File: config.mk
export PLATFORM = ihp-sg13g2
export DESIGN_NAME = branch_ctrl
export DESIGN_NICKNAME = d
export VERILOG_FILES = /design/src/rtl/branch_ctrl_pkg.sv /design/src/rtl/branch_cond.sv /design/src/rtl/branch_ctrl.sv
export SDC_FILE = /design/constraint.sdc
export NUM_CORES = 1
export LEC_CHECK = 0
export BUFFER_PORTS_ARGS = -buffer_cell sg13g2_buf_2
export CAP_MARGIN = 40
export CORE_MARGIN = 22
export CORE_UTILIZATION = 40
export CTS_CLUSTER_DIAMETER = 200
export DETAILED_ROUTE_END_ITERATION = 10
export HOLD_SLACK_MARGIN = 0.12
export PLACE_DENSITY_LB_ADDON = 0.2
export RECOVER_POWER = 25
export SYNTH_ARGS = -nofsm -noshare
export SYNTH_HDL_FRONTEND = slang
export SYNTH_SLANG_ARGS = --single-unit
File: constraint.sdc
create_clock -name clk -period 1.9 [get_ports clk]
set_input_delay 0.095 -clock clk [delete_from_list [all_inputs] [get_ports clk]]
set_output_delay 0.095 -clock clk [all_outputs]
set_load 0.03 [all_outputs]
File: src/rtl/branch_ctrl_pkg.sv
// branch_ctrl_pkg: shared opcodes, FSM states and defaults for the branch controller
package branch_ctrl_pkg;
    localparam int DEF_WIDTH = 16;
    localparam logic [3:0] BEQ = 4'b0110;
    localparam logic [3:0] BGT = 4'b0100;
    localparam logic [3:0] BLT = 4'b0101;
    typedef enum logic [1:0] {IDLE, WAIT, FLUSH} state_t;
    function automatic logic is_branch(input logic [3:0] op);
        return op == BEQ || op == BGT || op == BLT;
    endfunction
endpackage

File: src/rtl/branch_cond.sv
// branch_cond: unsigned compare of the forwarded operands for the selected branch opcode
module branch_cond import branch_ctrl_pkg::*; #(
    parameter int WIDTH = DEF_WIDTH
) (
    input  logic [3:0]       opcode,
    input  logic [WIDTH-1:0] r0,
    input  logic [WIDTH-1:0] r1,
    output logic             taken
);
    // evaluate the branch condition; unknown opcodes are never taken
    always_comb begin
        taken = (opcode == BEQ) ? (r1 == r0) :
                (opcode == BGT) ? (r1 > r0) :
                (opcode == BLT) ? (r1 < r0) : 1'b0;
    end
endmodule

File: src/rtl/branch_ctrl.sv
// branch_ctrl: resolves ID-stage branches, stalls on late operands, redirects the PC on taken
module branch_ctrl import branch_ctrl_pkg::*; #(
    parameter int WIDTH    = DEF_WIDTH,
    parameter int WAIT_MAX = 4
) (
    input  logic             clk,
    input  logic             rst,
    input  logic             id_valid,
    input  logic [3:0]       id_opcode,
    input  logic [WIDTH-1:0] id_r0,
    input  logic [WIDTH-1:0] id_r1,
    input  logic [WIDTH-1:0] id_pc,
    input  logic [WIDTH-1:0] id_offset,
    input  logic             opnd_ready,
    output logic             stall,
    output logic             flush,
    output logic             pc_sel,
    output logic [WIDTH-1:0] pc_target,
    output logic [15:0]      branch_cnt,
    output logic [15:0]      taken_cnt,
    output logic             err
);
    localparam int WW = $clog2(WAIT_MAX + 1);
    state_t        state;
    logic [WW-1:0] wait_cnt;
    logic          br, taken, active, resolve, timeout;
    branch_cond #(.WIDTH(WIDTH)) u_cond (
        .opcode(id_opcode),
        .r0    (id_r0),
        .r1    (id_r1),
        .taken (taken)
    );
    // decode the current cycle: resolve, time out, or hold the front end
    always_comb begin
        br      = id_valid && is_branch(id_opcode);
        active  = state != FLUSH;
        resolve = active && br && opnd_ready;
        timeout = state == WAIT && br && !opnd_ready && wait_cnt == WW'(WAIT_MAX - 1);
        stall   = !rst && active && br && !opnd_ready && !timeout;
    end
    // FSM, registered redirect, saturating counters and sticky timeout flag
    always_ff @(posedge clk or posedge rst) begin
        if (rst) begin
            state      <= IDLE;
            wait_cnt   <= '0;
            flush      <= 1'b0;
            pc_sel     <= 1'b0;
            pc_target  <= '0;
            branch_cnt <= '0;
            taken_cnt  <= '0;
            err        <= 1'b0;
        end else begin
            state    <= (resolve && taken) ? FLUSH : stall ? WAIT : IDLE;
            wait_cnt <= (state == IDLE) ? '0 : stall ? wait_cnt + 1'b1 : wait_cnt;
            flush    <= resolve && taken;
            pc_sel   <= resolve && taken;
            if (resolve && taken)
                pc_target <= id_pc + id_offset;
            if (resolve && branch_cnt != 16'hFFFF)
                branch_cnt <= branch_cnt + 16'd1;
            if (resolve && taken && taken_cnt != 16'hFFFF)
                taken_cnt <= taken_cnt + 16'd1;
            if (timeout)
                err <= 1'b1;
        end
    end
endmodule

==> results of run 1 <==
-- layer usage --
metal	up-vias	wire length, um	GRT usage (%)
Metal1	1600	-	-
Metal3	38	5269	8.693
Metal4	0	189	0
Metal5	-	0	0
Metal2	1245	7251	16.33
-- state kept, by name, summed over array words and instances, names as in the netlist --
register	flops
wait_cnt	3
pc_sel	1
taken_cnt	16
pc_target	16
err	1
state	1
branch_cnt	16
-- through the flow --
| step | power (mW) | instances | util, % | hold WS, ns |
|---|---|---|---|---|
| 2_1_floorplan | 2.239 | 372 | - | 0.2351 |
| 3_3_place_gp | 2.499 | 498 | 48.40 | 0.2726 |
| 3_5_place_dp | 2.507 | 498 | 48.40 | 0.2757 |
| 4_1_cts | 2.924 | 515 | 50.00 | 0.1217 |
| 5_1_grt | 2.983 | 515 | 49.56 | 0.1225 |
| 6_report | 2.856 | 515 | 49.56 | 0.1322 |
-- cells by family (layout without fill, tap and decap cells) --
| family | after synthesis | in the layout | share of synthesized area [%] |
|---|---|---|---|
| buf+inv | 26 | 169 | 3.706 |
| flops | 54 | 54 | 42.88 |
| compound gates | 53 | 53 | 9.175 |
| simple gates | 154 | 154 | 23.47 |
| mux | 13 | 13 | 3.824 |
| xor+xnor | 72 | 72 | 16.94 |
-- power breakdown --
| part | internal (mW) | switching, mW | total (mW) |
|---|---|---|---|
| sequential | 1.76 | 0.0721 | 1.83 |
| combinational | 0.254 | 0.363 | 0.617 |
| clock | 0.178 | 0.231 | 0.410 |
-- placed cells by master (no fill, tap or decap), types with 18 or more instances in the layout --
| cell | synthesis | layout |
|---|---|---|
| sg13g2_nand2b_1 | 20 | 20 |
| sg13g2_xor2_1 | 21 | 21 |
| sg13g2_buf_2 | 5 | 86 |
| sg13g2_nand3_1 | 21 | 21 |
| sg13g2_buf_1 | 8 | 56 |
| sg13g2_nand2_1 | 24 | 24 |
| sg13g2_o21ai_1 | 18 | 18 |
| sg13g2_dfrbpq_1 | 54 | 54 |
| sg13g2_nor2_1 | 22 | 22 |
| sg13g2_xnor2_1 | 51 | 51 |
-- worst max-delay path by stage --
stage	end	slack [ns]	start	depth (start not counted)
final	taken_cnt[3]$_DFFE_PP0P_	0.13	taken_cnt[0]$_DFFE_PP0P_	10
after detailed placement	taken_cnt[3]$_DFFE_PP0P_	0.01	id_r0[10]	12
after global placement	taken_cnt[4]$_DFFE_PP0P_	0.05	taken_cnt[0]$_DFFE_PP0P_	10
after global routing	taken_cnt[9]$_DFFE_PP0P_	0.003	taken_cnt[0]$_DFFE_PP0P_	10
after floorplan	taken_cnt[7]$_DFFE_PP0P_	0.11	taken_cnt[0]$_DFFE_PP0P_	12
after CTS	taken_cnt[3]$_DFFE_PP0P_	0.02	taken_cnt[0]$_DFFE_PP0P_	10
-- cells in the mapped netlist (2+ instances only) --
library cell     number  area share [%]
sg13g2_a21o_1        10             2.1
sg13g2_a21oi_1       14             2.1
sg13g2_a221oi_1       8             1.9
sg13g2_a22oi_1        3            0.53
sg13g2_and2_1        16             2.4
sg13g2_and3_1         4            0.82
sg13g2_and4_1         9             2.1
sg13g2_buf_1          8            0.94
sg13g2_buf_2          5            0.74
sg13g2_buf_8          3             1.1
sg13g2_dfrbpq_1      54              43
sg13g2_inv_1         10            0.88
sg13g2_mux2_1        13             3.8
sg13g2_nand2_1       24             2.8
sg13g2_nand2b_1      20             2.9
sg13g2_nand3_1       21             3.1
sg13g2_nand3b_1       2            0.41
sg13g2_nand4_1       12             2.1
sg13g2_nor2_1        22             2.6
sg13g2_nor2b_1        9             1.3
sg13g2_nor3_1         2            0.29
sg13g2_nor4_1         4            0.71
sg13g2_o21ai_1       18             2.6
sg13g2_or2_1          3            0.44
sg13g2_xnor2_1       51              12
sg13g2_xor2_1        21             4.9
-- critical path, delay by kind of cell, from the launching register on --
family,cells,cell delay (ns)
flip-flops,1,0.23
buffers and inverters,1,0.12
XOR/XNOR,1,0.08
AND/OR/NAND/NOR,8,1.22
-- layout make-up --
class | instances | area share [%]
timing repair buffer | 148 | 17.30
clock buffer | 9 | 1.760
inverter | 10 | 0.7331
clock inverter | 2 | 0.1466
sequential | 54 | 35.63
multi-input combinational | 292 | 44.43
-- timing repair --
item | CTS | global route
setup buffers | 0 | 0
endpoints found under the setup margin | 0 | 10
endpoints found under the hold margin | 3 | 0
resized for setup | 0 | 4
hold buffers | 6 | 0
==> results_dict.tcl, run 1 <==
set metrics [dict create \
    run_status "completed" \
    drv.max_cap_violation_count 0 \
    cp.required_ns 2.00 \
    synth_sequential_area_ratio_pct 42.88 \
    cts.sink_count 54 \
    place.detailed.hpwl_um 10730 \
    post_drt_wl_per_cell_um 24.68 \
    final.setup_skew_ns 0.003448 \
    finalSetupViolCount 0 \
    relSlewSlack_pct 82.13 \
    whs_endpoint "err$_DFFE_PP0P_" \
    via_count 2883 \
    n_fill_cell 931 \
    ys_ff_latch 54 \
    place.port_buffers 123 \
    crit_type "reg -> reg" \
    global_route_wire_length_before_repair_um 19390 \
    postPlaceCellArea_um2 7250 \
    mappedNetlistNets 444 \
    drv_fanout 0 \
    die_height_um 168.2 \
    taps 0 \
    detail_route.drc_violations 0 \
    final_nets 587 \
    antenna_found_initial 0 \
    clock_tree.root_cell "sg13g2_buf_4" \
    vdd_ir_drop_max_v 0.003457 \
    core_um2 14980 \
    number_of_global_route_vias_before_repair 2976 \
    worstPathArrival_ns 1.87 \
    synthFlopType "sg13g2_dfrbpq_1" \
    cpPeakStageDelay_ns 0.23 \
    total_clock_buffers_created_by_cts 9 \
    holdCritStartpoint "opnd_ready" \
    antenna_cells 0 \
    clkSlewWorstSetupHoldPaths_ns 0.05 \
    final_period_minus_worst_setup_slack_ns 1.765 \
    hold_violations 0 \
    hold_path_depth 3 \
    wirelength_um 12710 \
    avgViaCountPerCell 5.598 \
    ff2ff_setup_slack_ns 0.13 \
    tritoncts "built" \
    worstSetupEndpointType "flip-flop" \
    cts-root-to-sink-buffers 2 \
    path_cells "and2_2, and4_1, and4_1, and3_2, and4_1, nand3_1, and2_2, buf_2, nand3_1, xnor2_1" \
    cell_repeated_most_along_the_worst_path "sg13g2_and4_1" \
    floorplan.initialDensity_pct 41.18 \
    drt.antenna.violating_nets 0 \
    finalMaxSlewViolations 0 \
    worstReg2RegStart "taken_cnt[0]$_DFFE_PP0P_" \
    first_iter_violations 69 \
    globalRoute.totalOverflow 0 \
    path_max_fanout 8 \
    die_area_um2 28290 \
    clk-insertion-delay-late_ns 0.23 \
    proportion_of_layout_cells_with_a_drive_suffix_above_1_pct 20.00 \
    globalRouteTotalUtil_pct 6.028 \
    worstRegToRegCells 10 \
    h_tree_level_count 3 \
    clock.fmax_mhz 566.4 \
    yosysWarningCount 1 \
    post_synth.cell_area_avg_um2 16.58 \
    area_growth_syn_to_layout_pct 20.35 \
    worst_hold_path_type "in -> reg" \
    grt_max_degree 9 \
    layout.area.seq_um2 2645 \
    cellPowerDensity_nw_per_um2 384.7 \
    firstDrtPassIters 4 \
    timing.setup.tns_ns 0 \
    finalWeightedCongestion 0.5464 \
    postLayoutSetupSlackWorst_ns 0.1346 \
    die_x_um 168.2 \
    post-route-period-util_pct 92.92 \
    fin_area_um2 7425 \
    rows 32 \
    io_count 124 \
    slew_at_the_pin_closest_to_its_max_slew_limit_ns 0.4481 \
    synth_cells 372 \
    power.static_leakage_nw 498.7 \
    mappedNetlistArea_um2 6169 \
    combined_area_of_the_multi_input_logic_cells_um2 3299 \
    distinct_cells_synth 32 \
    critPathSlowestCell "sg13g2_dfrbpq_1" \
    startpoint_class "flip-flop" \
    rsz0062_at_grt "no" \
    pre_cts_setup_slack_ns 0.01217 \
    critical_path.reg2reg.endpoint "taken_cnt[3]$_DFFE_PP0P_" \
]
No activity file was read; power rests on OpenSTA's default activity.
==> run 2: changes to the inputs <==
--- a/config.mk
+++ b/config.mk
@@ -7,6 +7,7 @@
 export LEC_CHECK = 0
 export BUFFER_PORTS_ARGS = -buffer_cell sg13g2_buf_2
 export CAP_MARGIN = 40
+export CORE_ASPECT_RATIO = 0.9
 export CORE_MARGIN = 22
 export CORE_UTILIZATION = 40
 export CTS_CLUSTER_DIAMETER = 200
==> run 2 against run 1 <==
Net effect: die area about the same; hold slack improved by 0.0063 ns; count of clock-buffer cells in the layout unchanged; clock skew is 0.0027 ns higher; non-clock buffer count rose by 10; final cell count rose by 1.9%; sequential share of layout area fell by 0.31 points; clock power about the same; sequential power barely moved; largest cell class unchanged; setup slack got worse by 0.045 ns; global-route usage up 0.12 points; design area grew 1.0%.
==> results_dict.tcl, run 2 (synthesized netlist as in run 1, its figures left out) <==
set metrics [dict create \
    run_status "completed" \
    clk-insertion-delay-late_ns 0.24 \
    cell_count_post_placement 501 \
    post_drt_wl_per_cell_um 24.36 \
    postPlaceCellArea_um2 7278 \
    cell_repeated_most_along_the_worst_path "sg13g2_a221oi_1" \
    rows 30 \
    finalMaxSlewViolations 0 \
    holdCritStartpoint "opnd_ready" \
    crit_family "compound AO/OA/AOI/OAI gates" \
    globalRoute.totalOverflow 0 \
    area_growth_syn_to_layout_pct 21.56 \
    die_height_um 161.8 \
    clock_tree.root_cell "sg13g2_buf_4" \
    worst_hold_path_type "in -> reg" \
    first_iter_violations 117 \
    final_nets 597 \
    fin_area_um2 7499 \
    cts-root-to-sink-buffers 2 \
    grt_max_degree 9 \
    relSlewSlack_pct 82.73 \
    path_max_fanout 4 \
    via_count 2936 \
    combined_area_of_the_multi_input_logic_cells_um2 3299 \
    hold_violations 0 \
    place.detailed.hpwl_um 10780 \
    drv_fanout 0 \
    timing.setup.tns_ns 0 \
    proportion_of_layout_cells_with_a_drive_suffix_above_1_pct 20.19 \
    detail_route.drc_violations 0 \
    worstPathArrival_ns 1.94 \
    critical_path.startpoint "id_offset[0]" \
    die_x_um 174.9 \
    number_of_global_route_vias_before_repair 3033 \
    die_area_um2 28300 \
    taps 0 \
    worstReg2RegStart "taken_cnt[3]$_DFFE_PP0P_" \
    core_um2 14810 \
    biggest_regs "branch_cnt: 16 flops, pc_target: 16 flops, taken_cnt: 16 flops" \
    finalWeightedCongestion 0.5398 \
    vdd_ir_drop_max_v 0.003057 \
    tritoncts "built" \
    avgViaCountPerCell 5.592 \
    antenna_cells 0 \
    drv.max_cap_violation_count 0 \
    whs_ns 0.1386 \
    path_cells "dlygate4sd3_1, buf_2, nand2_2, o21ai_1, a221oi_1, a221oi_1, a221oi_1, or3_1, a221oi_1, nand2b_2, xnor2_1, mux2_1" \
    clkSlewWorstSetupHoldPaths_ns 0.05 \
    firstDrtPassIters 4 \
    post-route-period-util_pct 95.29 \
    layout_common_cells "86 x sg13g2_buf_2, 66 x sg13g2_buf_1, 52 x sg13g2_dfrbpq_1" \
    critPathBufInv 2 \
    h_tree_level_count 3 \
    wirelength_um 12790 \
    power.static_leakage_nw 484.5 \
    floorplan.initialDensity_pct 41.67 \
    crit_type "in -> reg" \
    place.port_buffers 123 \
    cp.required_ns 2.03 \
    final_common_cell "sg13g2_buf_2" \
    cts.sink_count 54 \
    final.setup_skew_ns 0.006182 \
    layout.area.seq_um2 2649 \
    drt.antenna.violating_nets 0 \
    worstSetupEndpointType "flip-flop" \
    total_clock_buffers_created_by_cts 9 \
    io_count 124 \
    cpPeakStageDelay_ns 0.35 \
    clock.fmax_mhz 552.3 \
    startpoint_class "input pin" \
    final_period_minus_worst_setup_slack_ns 1.810 \
    global_route_wire_length_before_repair_um 19750 \
    slew_at_the_pin_closest_to_its_max_slew_limit_ns 0.4330 \
    cellPowerDensity_nw_per_um2 381.9 \
    finalSetupViolCount 0 \
    critPathSlowestCell "sg13g2_dlygate4sd3_1" \
    final_cell_count_no_fill 525 \
    globalRouteTotalUtil_pct 6.147 \
    antenna_found_initial 0 \
    n_fill_cell 909 \
]
-- run 2: changes by cell type in the layout (fill, tap and decap cells not counted) --
cell | previous run | this run
sg13g2_and2_1 | 14 | 15
sg13g2_and2_2 | 2 | 1
sg13g2_and4_1 | 9 | 8
sg13g2_and4_2 | 0 | 1
sg13g2_buf_1 | 56 | 66
sg13g2_buf_4 | 9 | 10
sg13g2_dfrbpq_1 | 54 | 52
sg13g2_dfrbpq_2 | 0 | 2
sg13g2_dlygate4sd3_1 | 6 | 5
-- run 2: routing by layer --
metal / up-vias / routed length [um] / global-route usage, %
Metal5: - / 0 / 0
Metal4: 0 / 202 / 0
Metal3: 31 / 5168 / 8.949
Metal2: 1276 / 7419 / 16.60
Metal1: 1629 / - / -
-- run 2: area by class of cell --
class,count,area share [%]
timing repair buffer,158,18.07
sequential,54,35.33
multi-input combinational,292,43.99
clock buffer,9,1.742
inverter,10,0.7259
clock inverter,2,0.1452
-- run 2: tightest hold or removal path, delay by kind of cell --
kind / cells / cell delay, ns
buffers and inverters: 1 / 0.07
AND/OR/NAND/NOR: 1 / 0.06
AO/OA/AOI/OAI: 1 / 0.12
-- run 2: final timing paths --
check | slack (ns) | to | cells after the start
worst max-delay path | 0.09 | pc_target[14]$_DFFE_PP0P_ | 12
worst min-delay path | 0.14 | err$_DFFE_PP0P_ | 3
worst max register to register | 0.18 | taken_cnt[8]$_DFFE_PP0P_ | 10
worst min register to register | 0.29 | taken_cnt[8]$_DFFE_PP0P_ | 1
max in group asynchronous | 0.87 | taken_cnt[8]$_DFFE_PP0P_ | 5
min in group asynchronous | 0.50 | branch_cnt[14]$_DFFE_PP0P_ | 3
-- run 2: through the flow --
stage	utilization [%]	setup slack [ns]	power [mW]
5_1_grt	50.65	-0.0006757	2.997
2_1_floorplan	-	0.1075	2.239
6_report	50.65	0.08955	2.864
3_5_place_dp	49.15	0.04171	2.509
4_1_cts	50.66	0.01279	2.924
3_3_place_gp	49.15	0.03488	2.500
-- run 2: power breakdown --
| group | total (mW) | switching (mW) | internal [mW] |
|---|---|---|---|
| registers | 1.83 | 0.0721 | 1.76 |
| clock network | 0.410 | 0.232 | 0.178 |
| logic | 0.621 | 0.360 | 0.261 |
| total | 2.86 | 0.665 | 2.20 |
-- run 2: timing repair --
item,CTS,global route
gates resized for setup,0,7
setup buffers,0,8
hold buffers,5,0
endpoints found under the setup margin,0,15
endpoints found under the hold margin,4,0
==> run 3: changes to the inputs <==
--- a/config.mk
+++ b/config.mk
@@ -5,7 +5,7 @@
 export SDC_FILE = /design/constraint.sdc
 export NUM_CORES = 1
 export LEC_CHECK = 0
-export BUFFER_PORTS_ARGS = -buffer_cell sg13g2_buf_2
+export BUFFER_PORTS_ARGS = -buffer_cell sg13g2_buf_4
 export CAP_MARGIN = 40
 export CORE_ASPECT_RATIO = 0.9
 export CORE_MARGIN = 22
==> run 3 against run 2 <==
Net effect: flip-flop and latch count unchanged; routed wire length increased by 3.4%; clock skew shrank 0.0034 ns; clock power down 2%; count of clock-buffer cells in the layout unchanged; design area increased by 7.2%; combinational power rose by 9.2%; via count up 0.61%; critical path depth grew 1; global-route usage grew 0.30 points; setup slack better by 0.013 ns; die area stayed put.
==> results_dict.tcl, run 3 (synthesized netlist as in run 1, its figures left out) <==
set metrics [dict create \
    ff2ff_setup_slack_ns 0.16 \
    cts.sink_count 54 \
    total_clock_buffers_created_by_cts 9 \
    drv.max_cap_violation_count 0 \
    finalWeightedCongestion 0.5389 \
    worstRegToRegCells 10 \
    final_period_minus_worst_setup_slack_ns 1.797 \
    route.metal4.wl_um 177 \
    post_drt_wl_per_cell_um 25.14 \
    vdd_ir_drop_max_v 0.002972 \
    avgViaCountPerCell 5.616 \
    cp.required_ns 2.01 \
    place.port_buffers 123 \
    first_iter_violations 129 \
    number_of_global_route_vias_before_repair 3168 \
    firstDrtPassIters 4 \
    metal3_wirelength_um 5341 \
    run_status "completed" \
    antenna_cells 0 \
    die_area_um2 28300 \
    detail_route.drc_violations 0 \
    core_um2 14810 \
    clock_tree.root_cell "sg13g2_buf_4" \
    place.detailed.hpwl_um 11140 \
    post-route-period-util_pct 94.60 \
    finish.utilization_pct 54.28 \
    worst_setup_path_endpoint "pc_target[14]$_DFFE_PP0P_" \
    final_cell_count_no_fill 526 \
    worstReg2RegStart "taken_cnt[1]$_DFFE_PP0P_" \
    worst_hold_path_type "in -> reg" \
    finalMaxSlewViolations 0 \
    critical_path.reg2reg.endpoint "taken_cnt[4]$_DFFE_PP0P_" \
    path_max_fanout 4 \
    cellPowerDensity_nw_per_um2 362.7 \
    postPlaceCellArea_um2 7922 \
    die_x_um 174.9 \
    worstPathArrival_ns 1.91 \
    io_count 124 \
    tritoncts "built" \
    top_layer_used "Metal4" \
    rows 30 \
    layout_common_cells "100 x sg13g2_buf_4, 56 x sg13g2_buf_1, 52 x sg13g2_dfrbpq_1" \
    global_route_wire_length_before_repair_um 20910 \
    via_count 2954 \
    postLayoutSetupSlackWorst_ns 0.1027 \
    finalSetupViolCount 0 \
    worstSetupEndpointType "flip-flop" \
    grt_max_degree 9 \
    routed_metal2_length_um 7703 \
    cts-root-to-sink-buffers 2 \
    antenna_found_initial 0 \
    slew_at_the_pin_closest_to_its_max_slew_limit_ns 0.3938 \
    globalRouteTotalUtil_pct 6.447 \
    drt.antenna.violating_nets 0 \
    proportion_of_layout_cells_with_a_drive_suffix_above_1_pct 21.48 \
    clk-insertion-delay-late_ns 0.23 \
    power.static_leakage_nw 471.1 \
    fin_area_um2 8036 \
    cell_count_post_placement 498 \
    globalRoute.totalOverflow 0 \
    crit_type "in -> reg" \
    die_height_um 161.8 \
    clock.fmax_mhz 556.4 \
    taps 0 \
    h_tree_level_count 3 \
    hold_violations 0 \
    drv_fanout 0 \
    final.setup_skew_ns 0.002795 \
    critical_path.startpoint "id_offset[0]" \
    wirelength_um 13220 \
    startpoint_class "input pin" \
    relSlewSlack_pct 84.29 \
    pre_cts_setup_slack_ns -0.02057 \
    clkSlewWorstSetupHoldPaths_ns 0.05 \
    floorplan.initialDensity_pct 41.67 \
    area_growth_syn_to_layout_pct 30.26 \
    final_nets 598 \
    timing.setup.tns_ns 0 \
    biggest_regs "branch_cnt: 16 flops, pc_target: 16 flops, taken_cnt: 16 flops" \
    final_common_cell "sg13g2_buf_4" \
]
run 3: changes by cell type in the layout (fill, tap and decap cells not counted), sizes merged:
| cell | before | now |
|---|---|---|
| dlygate4sd3 | 5 | 7 |
| buf | 162 | 160 |
| dlygate4sd2 | 0 | 1 |
run 3: metrics by stage:
| stage | hold WS [ns] | total power [mW] |
|---|---|---|
| 2_1_floorplan | 0.2351 | 2.239 |
| 3_3_place_gp | 0.2761 | 2.609 |
| 3_5_place_dp | 0.2809 | 2.619 |
| 5_1_grt | 0.1463 | 3.057 |
| 4_1_cts | 0.1210 | 3.030 |
| 6_report | 0.1510 | 2.915 |
run 3: per-layer routing:
metal / vias to the layer above / global-route usage, %
Metal3: 35 / 9.388
Metal2: 1288 / 17.40
Metal4: 0 / 0
Metal1: 1631 / -
Metal5: - / 0
run 3: report_power, final:
| group | switching [mW] | total [mW] | internal (mW) |
|---|---|---|---|
| clock network | 0.224 | 0.402 | 0.178 |
| logic | 0.366 | 0.678 | 0.311 |
| registers | 0.0743 | 1.83 | 1.76 |
run 3: how the worst min path moves through the flow:
stage                                from                  endpoint  slack, ns  cells after the start
after floorplan              id_offset[0]  pc_target[0]$_DFFE_PP0P_       0.24                      2
after global placement    err$_DFFE_PP0P_           err$_DFFE_PP0P_       0.28                      1
after detailed placement  err$_DFFE_PP0P_           err$_DFFE_PP0P_       0.28                      1
after CTS                      opnd_ready           err$_DFFE_PP0P_       0.12                      3
after global routing         id_opcode[0]           err$_DFFE_PP0P_       0.15                      3
final                            id_valid           err$_DFFE_PP0P_       0.15                      4
run 3: critical path, stage by stage:
cell and delay [ns]:
sg13g2_dlygate4sd3_1 0.37, sg13g2_buf_4 0.09, sg13g2_nand2_2 0.05, sg13g2_o21ai_1 0.10
sg13g2_a221oi_1 0.22, sg13g2_a221oi_1 0.12, sg13g2_buf_2 0.12, sg13g2_and4_1 0.09
sg13g2_nor4_1 0.21, sg13g2_a221oi_1 0.08, sg13g2_nand2b_2 0.16, sg13g2_xnor2_1 0.11
sg13g2_mux2_1 0.11
run 3: layout make-up:
class                      count  area [um^2]
fill                         858         6770
clock buffer                   9        130.6
inverter                      10        54.43
multi-input combinational    292         3299
sequential                    54         2649
timing repair buffer         159         1892
clock inverter                 2        10.89
run 3: what timing repair did:
item	CTS	global route
endpoints found under the hold margin	3	1
setup buffers	0	10
resized for setup	0	5
hold buffers	6	1
endpoints found under the setup margin	0	13
